## src/rtl/pulse_meas_ctrl.sv

```systemverilog
// Pulse measurement controller: shared timebase, per-channel period/width capture
// with timeout, and in-order readout of masked channel results over a valid/ready port.
module pulse_meas_ctrl #(
  parameter int unsigned NCH      = 4,
  parameter logic [31:0] TIMEOUT  = 32'd1000000,
  parameter int unsigned PIPE_LAT = 3,
  localparam int unsigned CW      = (NCH > 1) ? $clog2(NCH) : 1
) (
  input  logic              clk,
  input  logic              rst,
  input  logic              ena,
  input  logic              start,
  input  logic [NCH-1:0]    chan_mask,
  input  logic [NCH-1:0]    edge_in,
  input  logic [32*NCH-1:0] period_in,
  input  logic [32*NCH-1:0] width_in,
  output logic [31:0]       count,
  output logic              pulse_full,
  output logic [NCH-1:0]    meas_ena,
  output logic              out_valid,
  input  logic              out_ready,
  output logic [CW-1:0]     out_chan,
  output logic [31:0]       out_period,
  output logic [31:0]       out_width,
  output logic              out_timeout,
  output logic              busy,
  output logic              done
);

  localparam int unsigned LW       = (PIPE_LAT > 1) ? $clog2(PIPE_LAT) : 1;
  localparam logic [LW-1:0] LAT_INIT = LW'(PIPE_LAT - 1);

  typedef enum logic [2:0] {S_IDLE, S_ARM, S_MEAS, S_READ, S_DONE} state_t;

  state_t          state;
  logic [NCH-1:0]  mask_q;
  logic [1:0]      edge_cnt    [NCH];
  logic [LW-1:0]   lat_cnt     [NCH];
  logic [31:0]     to_cnt      [NCH];
  logic [31:0]     hold_period [NCH];
  logic [31:0]     hold_width  [NCH];
  logic [NCH-1:0]  pend;
  logic [NCH-1:0]  ch_done;
  logic [NCH-1:0]  ch_to;

  logic            all_done_c;
  logic            next_found_c;
  logic [CW-1:0]   first_idx_c;
  logic [CW-1:0]   next_idx_c;

  // Free-running timebase; the wrap flag lands on the cycle count reads 0
  always_ff @(posedge clk or posedge rst) begin
    if (rst) begin
      count      <= '0;
      pulse_full <= 1'b0;
    end else begin
      pulse_full <= ena && (count == 32'hFFFF_FFFF);
      if (ena) count <= count + 32'd1;
    end
  end

  // Per-channel edge counting, result capture after the pipeline latency, and timeout.
  // A second edge commits the channel to capture and stops its timeout counter.
  always_ff @(posedge clk or posedge rst) begin
    if (rst) begin
      for (int i = 0; i < int'(NCH); i++) begin
        edge_cnt[i]    <= '0;
        lat_cnt[i]     <= '0;
        to_cnt[i]      <= '0;
        hold_period[i] <= '0;
        hold_width[i]  <= '0;
      end
      pend    <= '0;
      ch_done <= '0;
      ch_to   <= '0;
    end else if (!ena || state == S_ARM) begin
      for (int i = 0; i < int'(NCH); i++) begin
        edge_cnt[i] <= '0;
        lat_cnt[i]  <= '0;
        to_cnt[i]   <= '0;
      end
      pend    <= '0;
      ch_done <= '0;
      ch_to   <= '0;
    end else if (state == S_MEAS) begin
      for (int i = 0; i < int'(NCH); i++) begin
        if (mask_q[i] && !ch_done[i]) begin
          if (edge_in[i] && edge_cnt[i] != 2'd2) edge_cnt[i] <= edge_cnt[i] + 2'd1;
          if (edge_in[i] && edge_cnt[i] == 2'd1) begin
            pend[i]    <= 1'b1;
            lat_cnt[i] <= LAT_INIT;
          end else if (pend[i]) begin
            if (lat_cnt[i] == '0) begin
              hold_period[i] <= period_in[32*i +: 32];
              hold_width[i]  <= width_in[32*i +: 32];
              ch_done[i]     <= 1'b1;
              ch_to[i]       <= 1'b0;
            end else begin
              lat_cnt[i] <= lat_cnt[i] - LW'(1);
            end
          end else if (to_cnt[i] == TIMEOUT - 32'd1) begin
            hold_period[i] <= '0;
            hold_width[i]  <= '0;
            ch_done[i]     <= 1'b1;
            ch_to[i]       <= 1'b1;
          end else begin
            to_cnt[i] <= to_cnt[i] + 32'd1;
          end
        end
      end
    end
  end

  // Lowest masked channel, and lowest masked channel above the one being presented
  always_comb begin
    all_done_c   = &(ch_done | ~mask_q);
    first_idx_c  = '0;
    next_idx_c   = '0;
    next_found_c = 1'b0;
    for (int i = int'(NCH) - 1; i >= 0; i--) begin
      if (mask_q[i]) begin
        first_idx_c = CW'(i);
        if (i > int'(out_chan)) begin
          next_idx_c   = CW'(i);
          next_found_c = 1'b1;
        end
      end
    end
  end

  // Controller FSM with registered status and result outputs
  always_ff @(posedge clk or posedge rst) begin
    if (rst) begin
      state       <= S_IDLE;
      mask_q      <= '0;
      meas_ena    <= '0;
      out_valid   <= 1'b0;
      out_chan    <= '0;
      out_period  <= '0;
      out_width   <= '0;
      out_timeout <= 1'b0;
      busy        <= 1'b0;
      done        <= 1'b0;
    end else begin
      done <= 1'b0;
      if (!ena && state != S_IDLE) begin
        state     <= S_IDLE;
        meas_ena  <= '0;
        out_valid <= 1'b0;
        busy      <= 1'b0;
      end else begin
        case (state)
          S_IDLE: begin
            if (start && ena) begin
              mask_q <= chan_mask;
              state  <= S_ARM;
              busy   <= 1'b1;
            end
          end
          S_ARM: begin
            if (mask_q == '0) begin
              state <= S_DONE;
              done  <= 1'b1;
            end else begin
              state    <= S_MEAS;
              meas_ena <= mask_q;
            end
          end
          S_MEAS: begin
            if (all_done_c) begin
              state       <= S_READ;
              meas_ena    <= '0;
              out_valid   <= 1'b1;
              out_chan    <= first_idx_c;
              out_period  <= hold_period[first_idx_c];
              out_width   <= hold_width[first_idx_c];
              out_timeout <= ch_to[first_idx_c];
            end
          end
          S_READ: begin
            if (out_ready) begin
              if (next_found_c) begin
                out_chan    <= next_idx_c;
                out_period  <= hold_period[next_idx_c];
                out_width   <= hold_width[next_idx_c];
                out_timeout <= ch_to[next_idx_c];
              end else begin
                out_valid <= 1'b0;
                state     <= S_DONE;
                done      <= 1'b1;
              end
            end
          end
          S_DONE: begin
            state <= S_IDLE;
            busy  <= 1'b0;
          end
          default: begin
            state <= S_IDLE;
            busy  <= 1'b0;
          end
        endcase
      end
    end
  end

endmodule

```

## config.mk

```make
export PLATFORM = asap7
export DESIGN_NAME = pulse_meas_ctrl
export DESIGN_NICKNAME = d
export VERILOG_FILES = /design/src/rtl/pulse_meas_ctrl.sv
export SDC_FILE = /design/constraint.sdc
export NUM_CORES = 1
export LEC_CHECK = 0
export ABC_AREA = 0
export BUFFER_PORTS_ARGS = -buffer_cell BUFx2_ASAP7_75t_R
export CORE_UTILIZATION = 55
export CORNER = WC
export CTS_BUF_LIST = BUFx8_ASAP7_75t_R
export CTS_CLUSTER_SIZE = 24
export DETAILED_ROUTE_END_ITERATION = 8
export GPL_TIMING_DRIVEN = 0
export PLACE_DENSITY = 0.87
export SKIP_LAST_GASP = 1
export SYNTH_ARGS = -nofsm -noshare
export SYNTH_HDL_FRONTEND = slang
export SYNTH_SLANG_ARGS = --single-unit
export TNS_END_PERCENT = 10
```

## constraint.sdc

```tcl
# times in ps, capacitances in fF
create_clock -name clk -period 5230 [get_ports clk]
set_input_delay 261.5 -clock clk [delete_from_list [all_inputs] [get_ports clk]]
set_output_delay 261.5 -clock clk [all_outputs]
set_load 1 [all_outputs]
```

Word-level counts from Yosys, hierarchy flattened
Cells that the tools add are included.

word-level totals
  input port bits = 269
  output and inout port bits = 107
  memories = 0
  flip-flop bits (word level) = 526
  latch bits = 0
  memory bits (read-only) = 0
  bits in writable memories = 0

cells by class
  shifts and indexed selects = 0
  $add $sub $neg = 13
  mux-type cells = 188
  bitwise logic cells = 10
  reductions and logical operators = 88
  multiply operators = 0
  divide/modulo/power cells = 0
  eq/ne operators = 49
  order comparisons = 7

operators with widths
  operator                                               count
  two-way mux 32 bit                                     50
  binary-select mux 32 bit (select 2 bit)                4
  two-way mux 128 bit                                    2
  adder 32 x 1 -> 32 bit, second input constant          5
  == test 32 x 20 -> 1 bit, second input constant        4
  one-hot mux 32 bit (2 select lines)                    2
  two-way mux 2 bit                                      37
  two-way mux 1 bit                                      65
  AND reduction 5 bit                                    9
  two-way mux 4 bit                                      9
  nonzero test 2 bit                                     18
  nonzero test 3 bit                                     11
  == test 32 bit, second input constant                  1
  two-way mux 8 bit                                      4
  inequality test 2 bit, second input constant           15
  AND reduction 3 bit                                    10
  AND reduction 4 bit                                    7
  inequality test 3 bit, second input constant           8
  AND reduction 6 bit                                    4
  two-way mux 3 bit                                      6
  inequality test 2 x 1 -> 1 bit, second input constant  9
  logical AND 1 bit                                      15
  inequality test 3 x 1 -> 1 bit, second input constant  4
  one-hot mux 3 bit (4 select lines)                     1
  other kinds (25)                                       55

Logic depth before layout (Yosys ltp)
Gate-level depths: netlist of the first run.

  depth after elaboration = 14
  mapped depth = 11

Worst setup path after synthesis of the first run
OpenSTA, ideal clock, no wires.

  path kind = input -> register
  start = input port ena
  end = register count[31]
  cell stages on the path = 9
  slack = 4449.2 ps
  required time = 5195.7 ps
  arrival = 746.5 ps
  cell sequence = BUFx2 > INVx1 > OR5x1 > OR5x1 > OR5x1 > BUFx2 > OR4x1 > NOR2x1 > XNOR2x2

RTL lines
  element                 line  RTL
  start: declaration      11    input logic ena,
  end signal: assignment  58    if (ena) count <= count + 32'd1;
  end: declaration        17    output logic [31:0] count,

Worst setup path after layout of the first run
  start = register to_cnt[32] in the netlist's numbering
  end = register to_cnt[50] in the netlist's numbering

on the way
  word-level cells in the longest chain between the ends = 7
  elaborated cells on any way between the ends = 10

RTL lines
  element                           line  RTL
  start: declaration                39    logic [31:0] to_cnt [NCH];
  start signal: indexed assignment  107   to_cnt[i] <= to_cnt[i] + 32'd1;
  adder 32 x 1 -> 32 bit            107
  two-way mux 32 bit                101   end else if (to_cnt[i] == TIMEOUT - 32'd1) begin
  two-way mux 32 bit                92    end else if (pend[i]) begin
  two-way mux 32 bit                89    if (edge_in[i] && edge_cnt[i] == 2'd1) begin
  two-way mux 32 bit                87    if (mask_q[i] && !ch_done[i]) begin
  two-way mux 128 bit               85    end else if (state == S_MEAS) begin
  two-way mux 128 bit               76    end else if (!ena || state == S_ARM) begin

Several ways; a longest one is shown, not always the timed one. The select of a mux whose other input is x is not followed.
A chain may end at the register's enable or synchronous reset.

==> impl_results.md, run 1 <==
- Placed cell count: 4187
- P_int: 0.000197 W
- Worst Hold Slack: 82.9 ps
- Row cnt: 103
- Clock Latency Late Sink: 132 ps
- Starting density of the core: 55.5%
- Post-synthesis sequential area ratio: 46.1%
- Drt drc: 0
- Routability cong.: 0.626
- Most frequent cell after synthesis: DFFASRHQNx1
- CTS tree: done
- Flop pwr share: 26.6%
- CP Launch Type: flip-flop
- DP Wirelength: 9510 µm
- Slew headroom: 36.3%
- Required @ worst endpoint: 5324 ps
- Synth Register Bits: 526
- Ys flop type: DFFASRHQNx1
- # diodes: 0
- RSZ-0062 raised after global routing: false
- Clk slew on worst S/H paths: 22 ps
- Worst hold path class: reg -> reg
- Per-cell routed wire length: 2.92 µm
- Synth Instances: 3016
- Global-route wire length before repair: 18200 µm
- Vias: 35.8k
- Final Hold Vio Count: 0
- Worst path buffer plus inverter count: 3
- Clk sinks: 526
- Dominant cells by area after synthesis: DFFASRHQNx1, AO21x1, AND3x1, BUFx2, AOI21x1
- Outcome: completed
- Post-Route Skew: 11.9 ps
- Vias in the first global route: 31.5k
- Yosys top cell area share: 46.1%
- Largest net degree at the start of global routing: 42
- CP peak stage delay: 113 ps
- Yosys top cell by area: DFFASRHQNx1
- Area Growth Syn to Fin: 18.2%
- Placed cell area: 495 µm²
- Grt total ovfl: 0
- Switching part of the total: 38.8%
- Max Buffers Root-to-Sink: 3
- PD cells: 647 nW/µm²
- First-iteration detailed-routing DRC count: 1260
- Setup TNS: 0 ps
- WP data arrival: 806 ps
- Final wirelength: 12600 µm
- Tcrit/Tclk final: 13.6%
- Tightest Pin Transition: 204 ps
- Synthesized area: 433 µm²
- CP max stage cell: DFFASRHQNx1
- Core ar.: 779 µm²
- Post-CTS Setup Inserts: 0
- CTS buffer count: 68
- Max VDD drop: 0.423 mV
- H-tree depth: 3
- Gate power share: 49.9%
- Pre-Repair DR Iteration Count: 5
- Total GRT Usage: 16.2%
- Antenna-violating nets left: 0
- P_sw: 0.000128 W
- Largest delay contributor family on the critical path: simple AND/OR/NAND/NOR gates
- Die width: 30.1 µm
- Setup CP Type: reg -> reg
- Share of layout cells above drive strength 1: 26.9%
- Final Instance Count excl. Fillers: 4305
- Crit-path max FO: 10
- Syn Area/Cell: 0.144 µm²
- Post-synth ARST share: 100%
- Vias per cell: 8.31
- Crit path time final: 712 ps
- Die area: 903 µm²
- IO Pins: 376
- Root Driver: BUFx8
- Crit path top cell by count: OR4x1
- Max Clk Rate: 1400 MHz
- MaxCap Viol Count: 0
- Count of different cell masters after synthesis: 32
- Power share of the clock group: 23.5%
- Synth warnings: 1
- Post-cts gate resize count: 0
- Overall power: 0.000331 W
- Setup violations, final: 0
- NumNets Final: 4268
- Finished Cell Area: 511 µm²
- CP Capture Type: flip-flop
- Slew Limit Fails: 0
- Worst path cell trace: OR5x1 > OR4x1 > OR4x1 > OR4x1 > OR4x1 > BUFx6f > BUFx6f > OAI21x1 > OA211x2 > BUFx2
- Pleak: 5240 nW
- Die Span Y: 30.1 µm
- Hold_buf cts: 0
- Port bufs: 374
- Post-synth top cells: DFFASRHQNx1, INVx1, AO21x1
## power by group through the flow
stage                     logic, W  clock network [W]  registers, W
after floorplan           0.000125                  0     0.0000878
after global routing      0.000169          0.0000811     0.0000883
after global placement    0.000158                  0     0.0000907
after CTS                 0.000161          0.0000775     0.0000876
after detailed placement  0.000161                  0     0.0000889
final                     0.000165          0.0000779     0.0000879
## metrics by stage
step / setup WS [ps] / util, %
after floorplan: 2383 / -
after global placement: 1712 / 62.9
after detailed placement: 4410 / 63.5
after CTS: 4531 / 65.6
after global routing: 4512 / 65.6
final: 4518 / 65.6
## final cells by class
cell class / instances / area (µm²)
clock buffer: 83 / 14.5
tap: 258 / 7.52
fill: 3932 / 268
clock inverter: 35 / 1.87
timing repair buffer: 388 / 31.7
inverter: 356 / 15.6
sequential: 526 / 199
tie: 526 / 23.0
buffer: 288 / 21.2
multi-input combinational: 1845 / 197
## logic make-up (layout without fill, tap and decap cells)
logic type | after synthesis | count (layout) | share of synthesized area (%)
other | 1 | 526 | 0.0101
and+or+nand+nor | 761 | 761 | 16.3
buffers and inverters | 644 | 1150 | 8.49
xor gates and xnor gates | 72 | 72 | 2.67
AOI/OAI and AO/OA | 1012 | 1012 | 26.4
DFF | 526 | 526 | 46.1
## sequential cells by signal, summed over array words and instances (netlist names)
signal / flops
ch_to: 4
hold_period: 128
busy: 1
state: 3
done: 1
out_chan: 2
out_valid: 1
lat_cnt: 8
edge_cnt: 8
pulse_full: 1
meas_ena: 4
mask_q: 4
to_cnt: 128
ch_done: 4
out_width: 32
count: 32
out_timeout: 1
pend: 4
out_period: 32
hold_width: 128
## final timing paths
kind	start	to	slack, ps	cells after the start
setup / recovery	to_cnt[32]	to_cnt[50]	4518	10
hold / removal	out_period[9]	out_period[9]	83	1
setup reg to reg	to_cnt[32]	to_cnt[50]	4518	10
hold reg to reg	out_period[9]	out_period[9]	83	1
max in group asynchronous	rst	hold_width[46]	4777	6
min in group asynchronous	rst	count[26]	159	2
## placed cells by master (no fill, tap or decap), types with 2 or more instances in the layout
cell type    count
XNOR2x2         39
OR2x2           33
INVx2            6
OR4x1           49
NOR2x1          39
INVx1          377
AOI21x1        150
BUFx8           83
AO211x2          2
OR3x1           68
DFFASRHQNx1    526
AND5x1          14
BUFx16f         13
INVx3            4
XOR2x2          33
BUFx2          659
INVx4            4
TIEHIx1        526
BUFx6f           2
AO22x1         113
AOI211x1         2
OAI22x1         69
OA21x2          35
AND4x1          92
AND2x2          58
OAI21x1         64
NAND3x1          5
AO32x1           3
AND3x1         327
OA211x2        115
NAND2x1         41
AO21x1         352
NOR3x1           7
AO221x1        107
OR5x1           27
## metal layers
layer | GRT usage [%] | vias to the layer above | wire, µm
M1 | - | 12200 | -
M2 | 36.2 | 18800 | 3470
M3 | 31.9 | 4097 | 5890
M4 | 6.83 | 583 | 2480
M5 | 5.46 | 14 | 700
M6 | 0.00685 | 2 | 11
M7 | 0.0740 | - | 6
No activity file was read; power rests on OpenSTA's default activity.
==> run 2, diff against run 1 <==
==> constraint.sdc (replaced) <==
# times in ps, capacitances in fF
create_clock -name clk -period 695 [get_ports clk]
set_input_delay 34.75 -clock clk [delete_from_list [all_inputs] [get_ports clk]]
set_output_delay 34.75 -clock clk [all_outputs]
set_load 1 [all_outputs]
==> run 2 against run 1 <==
  * The run now ends with setup timing unresolved
  * Clock skew is 0.23 ps higher
  * Via count rose by 12%
  * Register-to-register slack got worse by 4500 ps
  * Hold slack worse by 79 ps
  * Sequential power rose to 7.5 times the previous value
  * Design area grew 8.6%
  * Critical endpoint unchanged
==> impl_results.md, run 2 (synthesis gave the netlist of run 1 again) <==
- Outcome: finished with violations
- Failing checks: setup timing
- Total GRT Usage: 18.2% (+2.0 points)
- Port bufs: 374 (unchanged)
- Root Driver: BUFx8
- Setup violations, final: 1 (+1)
- CTS tree: done
- Starting density of the core: 55.5% (unchanged)
- Share of layout cells above drive strength 1: 36.7% (+9.8 points)
- Routability cong.: 0.614 (-1.9%)
- # diodes: 0 (unchanged)
- Max Clk Rate: 1440 MHz (+2.3%)
- Vias in the first global route: 36.2k (+15%)
- Final Instance Count excl. Fillers: 4927 (+14%)
- Worst hold path class: in -> reg
- MaxCap Viol Count: 0 (unchanged)
- Reg2Reg Launch Point: to_cnt[34]
- Area Growth Syn to Fin: 28.3%
- Pre-Repair DR Iteration Count: 5 (unchanged)
- R2R cell count: 10 (unchanged)
- Post-route setup slack: -0.650 ps (-4519 ps)
- Worst setup startpoint: to_cnt[34]
- Most frequent cells in the layout: BUFx2, DFFASRHQNx1, TIEHIx1
- IO Pins: 376 (unchanged)
- Final wirelength: 14100 µm (+12%)
- NumNets Final: 4891 (+15%)
- Setup crit end: to_cnt[50]
- Required @ worst endpoint: 793 ps (-4531 ps)
- GR Layer Usage M4: 6.35% (-0.48 points)
- RSZ-0062 raised after global routing: true
- Post-Route Skew: 12.2 ps (+0.232 ps)
- GR Util M2: 38.5% (+2.3 points)
- Vias: 40.1k (+12%)
- Slew Limit Fails: 0 (unchanged)
- Crit-path max FO: 10 (unchanged)
- DP Wirelength: 9440 µm (-0.68%)
- Clock Latency Late Sink: 133 ps (about the same)
- Max VDD drop: 3.56 mV (+740%)
- Fill count: 3468 (-12%)
- Placed cell count: 4178 (-0.21%)
- Largest net degree at the start of global routing: 103 (+150%)
- Per-cell routed wire length: 2.86 µm (-1.9%)
- Tcrit/Tclk final: 100% (+86 points)
- Slew headroom: 18.3% (-18 points)
- GR Layer Usage M3: 37.0% (+5.1 points)
- PD cells: 4560 nW/µm² (+600%)
- Largest regs: hold_period x128, hold_width x128, to_cnt x128
- Tightest Pin Transition: 262 ps (+57.6 ps)
- Clk slew on worst S/H paths: 24 ps (+2 ps)
- Final Hold Vio Count: 0 (unchanged)
- Pleak: 5900 nW (+13%)
- H-tree depth: 3 (unchanged)
- Core ar.: 779 µm² (unchanged)
- Antenna-violating nets left: 0 (unchanged)
- Clk sinks: 526 (unchanged)
- CP Launch Type: flip-flop
- WP data arrival: 793 ps (-12 ps)
- Row cnt: 103 (unchanged)
- Commonest non-fill, non-tap cell in the layout: BUFx2
- Crit path time final: 696 ps (-16.2 ps)
- Max Buffers Root-to-Sink: 3 (unchanged)
- Die area: 903 µm² (unchanged)
- Worst r2r dst: to_cnt[50]
- Gr busiest metal: M2
- Setup CP Type: reg -> reg
- Global-route wire length before repair: 20500 µm (+13%)
- Die width: 30.1 µm (unchanged)
- Die Span Y: 30.1 µm (unchanged)
- First-iteration detailed-routing DRC count: 1259 (-0.079%)
- Grt total ovfl: 0 (unchanged)
- CTS buffer count: 67 (-1.5%)
- Flop2flop setup slack: -0.7 ps (-4519 ps)
- Drt drc: 0 (unchanged)
- Vias per cell: 8.15 (-2.0%)
- Overall power: 0.00253 W (+670%)
- CP Capture Type: flip-flop
## run 2: cell types whose count changed in the layout (fill, tap and decap cells not counted), sizes merged
cell and change:
BUF +624, INV -2
## run 2: worst max-delay path, cell delays in order (launching register included)
cell	delay, ps
DFFASRHQNx1	100
OR5x1	87
OR4x1	77
OR4x1	81
OR4x1	85
OR4x1	69
BUFx6f	38
BUFx6f	36
OAI21x1	19
OA211x2	43
BUFx2	26
## run 2: per-layer routing
layer	vias to the layer above	routed length, µm
M7	-	32
M6	10	6
M5	25	1030
M4	873	2750
M3	5142	6740
M2	20600	3540
M1	13500	-
## run 2: worst min path at each step
stage / start / to / cells past startpoint
after floorplan: period_in[4] / hold_period[100] / 2
after global placement: width_in[6] / hold_width[102] / 3
final: width_in[36] / hold_width[68] / 5
after CTS: width_in[120] / hold_width[24] / 5
after global routing: width_in[71] / hold_width[39] / 5
after detailed placement: rst / count[2] / 2
## run 2: timing repair
action | CTS | global route
gates resized for setup | 0 | 2
hold buffers | 628 | 2
endpoints found under the hold margin | 359 | 2
setup endpoints to repair | 2 | 61
setup buffers | 3 | 0
## run 2: cell type report
type                    count  area [µm²]  area share (%)
repair buffers           1012        75.6            13.6
multi-input cells        1845         197            35.4
tie cells                 526        23.0            4.14
clock inverters            33        1.84           0.331
flip-flops and latches    526         199            35.9
clock buffers              83        14.5            2.61
well taps                 258        7.52            1.35
plain buffers             288        21.2            3.81
inverters                 356        15.7            2.83
## run 2: report_power, final
group / total [W] / switching [W] / internal, W
Sequential: 0.000656 / 0.0000738 / 0.000581
Clock: 0.000590 / 0.000265 / 0.000325
Combinational: 0.00129 / 0.000672 / 0.000610
Total: 0.00253 / 0.00101 / 0.00152
## run 2: per-stage QoR
step                      setup WS (ps)  area (µm²)  hold WS [ps]  TNS [ps]  utilization, %
after global placement             -199         491          72.6    -91108            62.9
after global routing              -16.2         555         0.564      -327            71.3
after floorplan                    31.2         456          44.3         0               -
final                            -0.650         555          3.60    -0.650            71.3
after detailed placement           6.27         493          66.9         0            63.2
after CTS                          4.37         555        0.0717         0            71.2
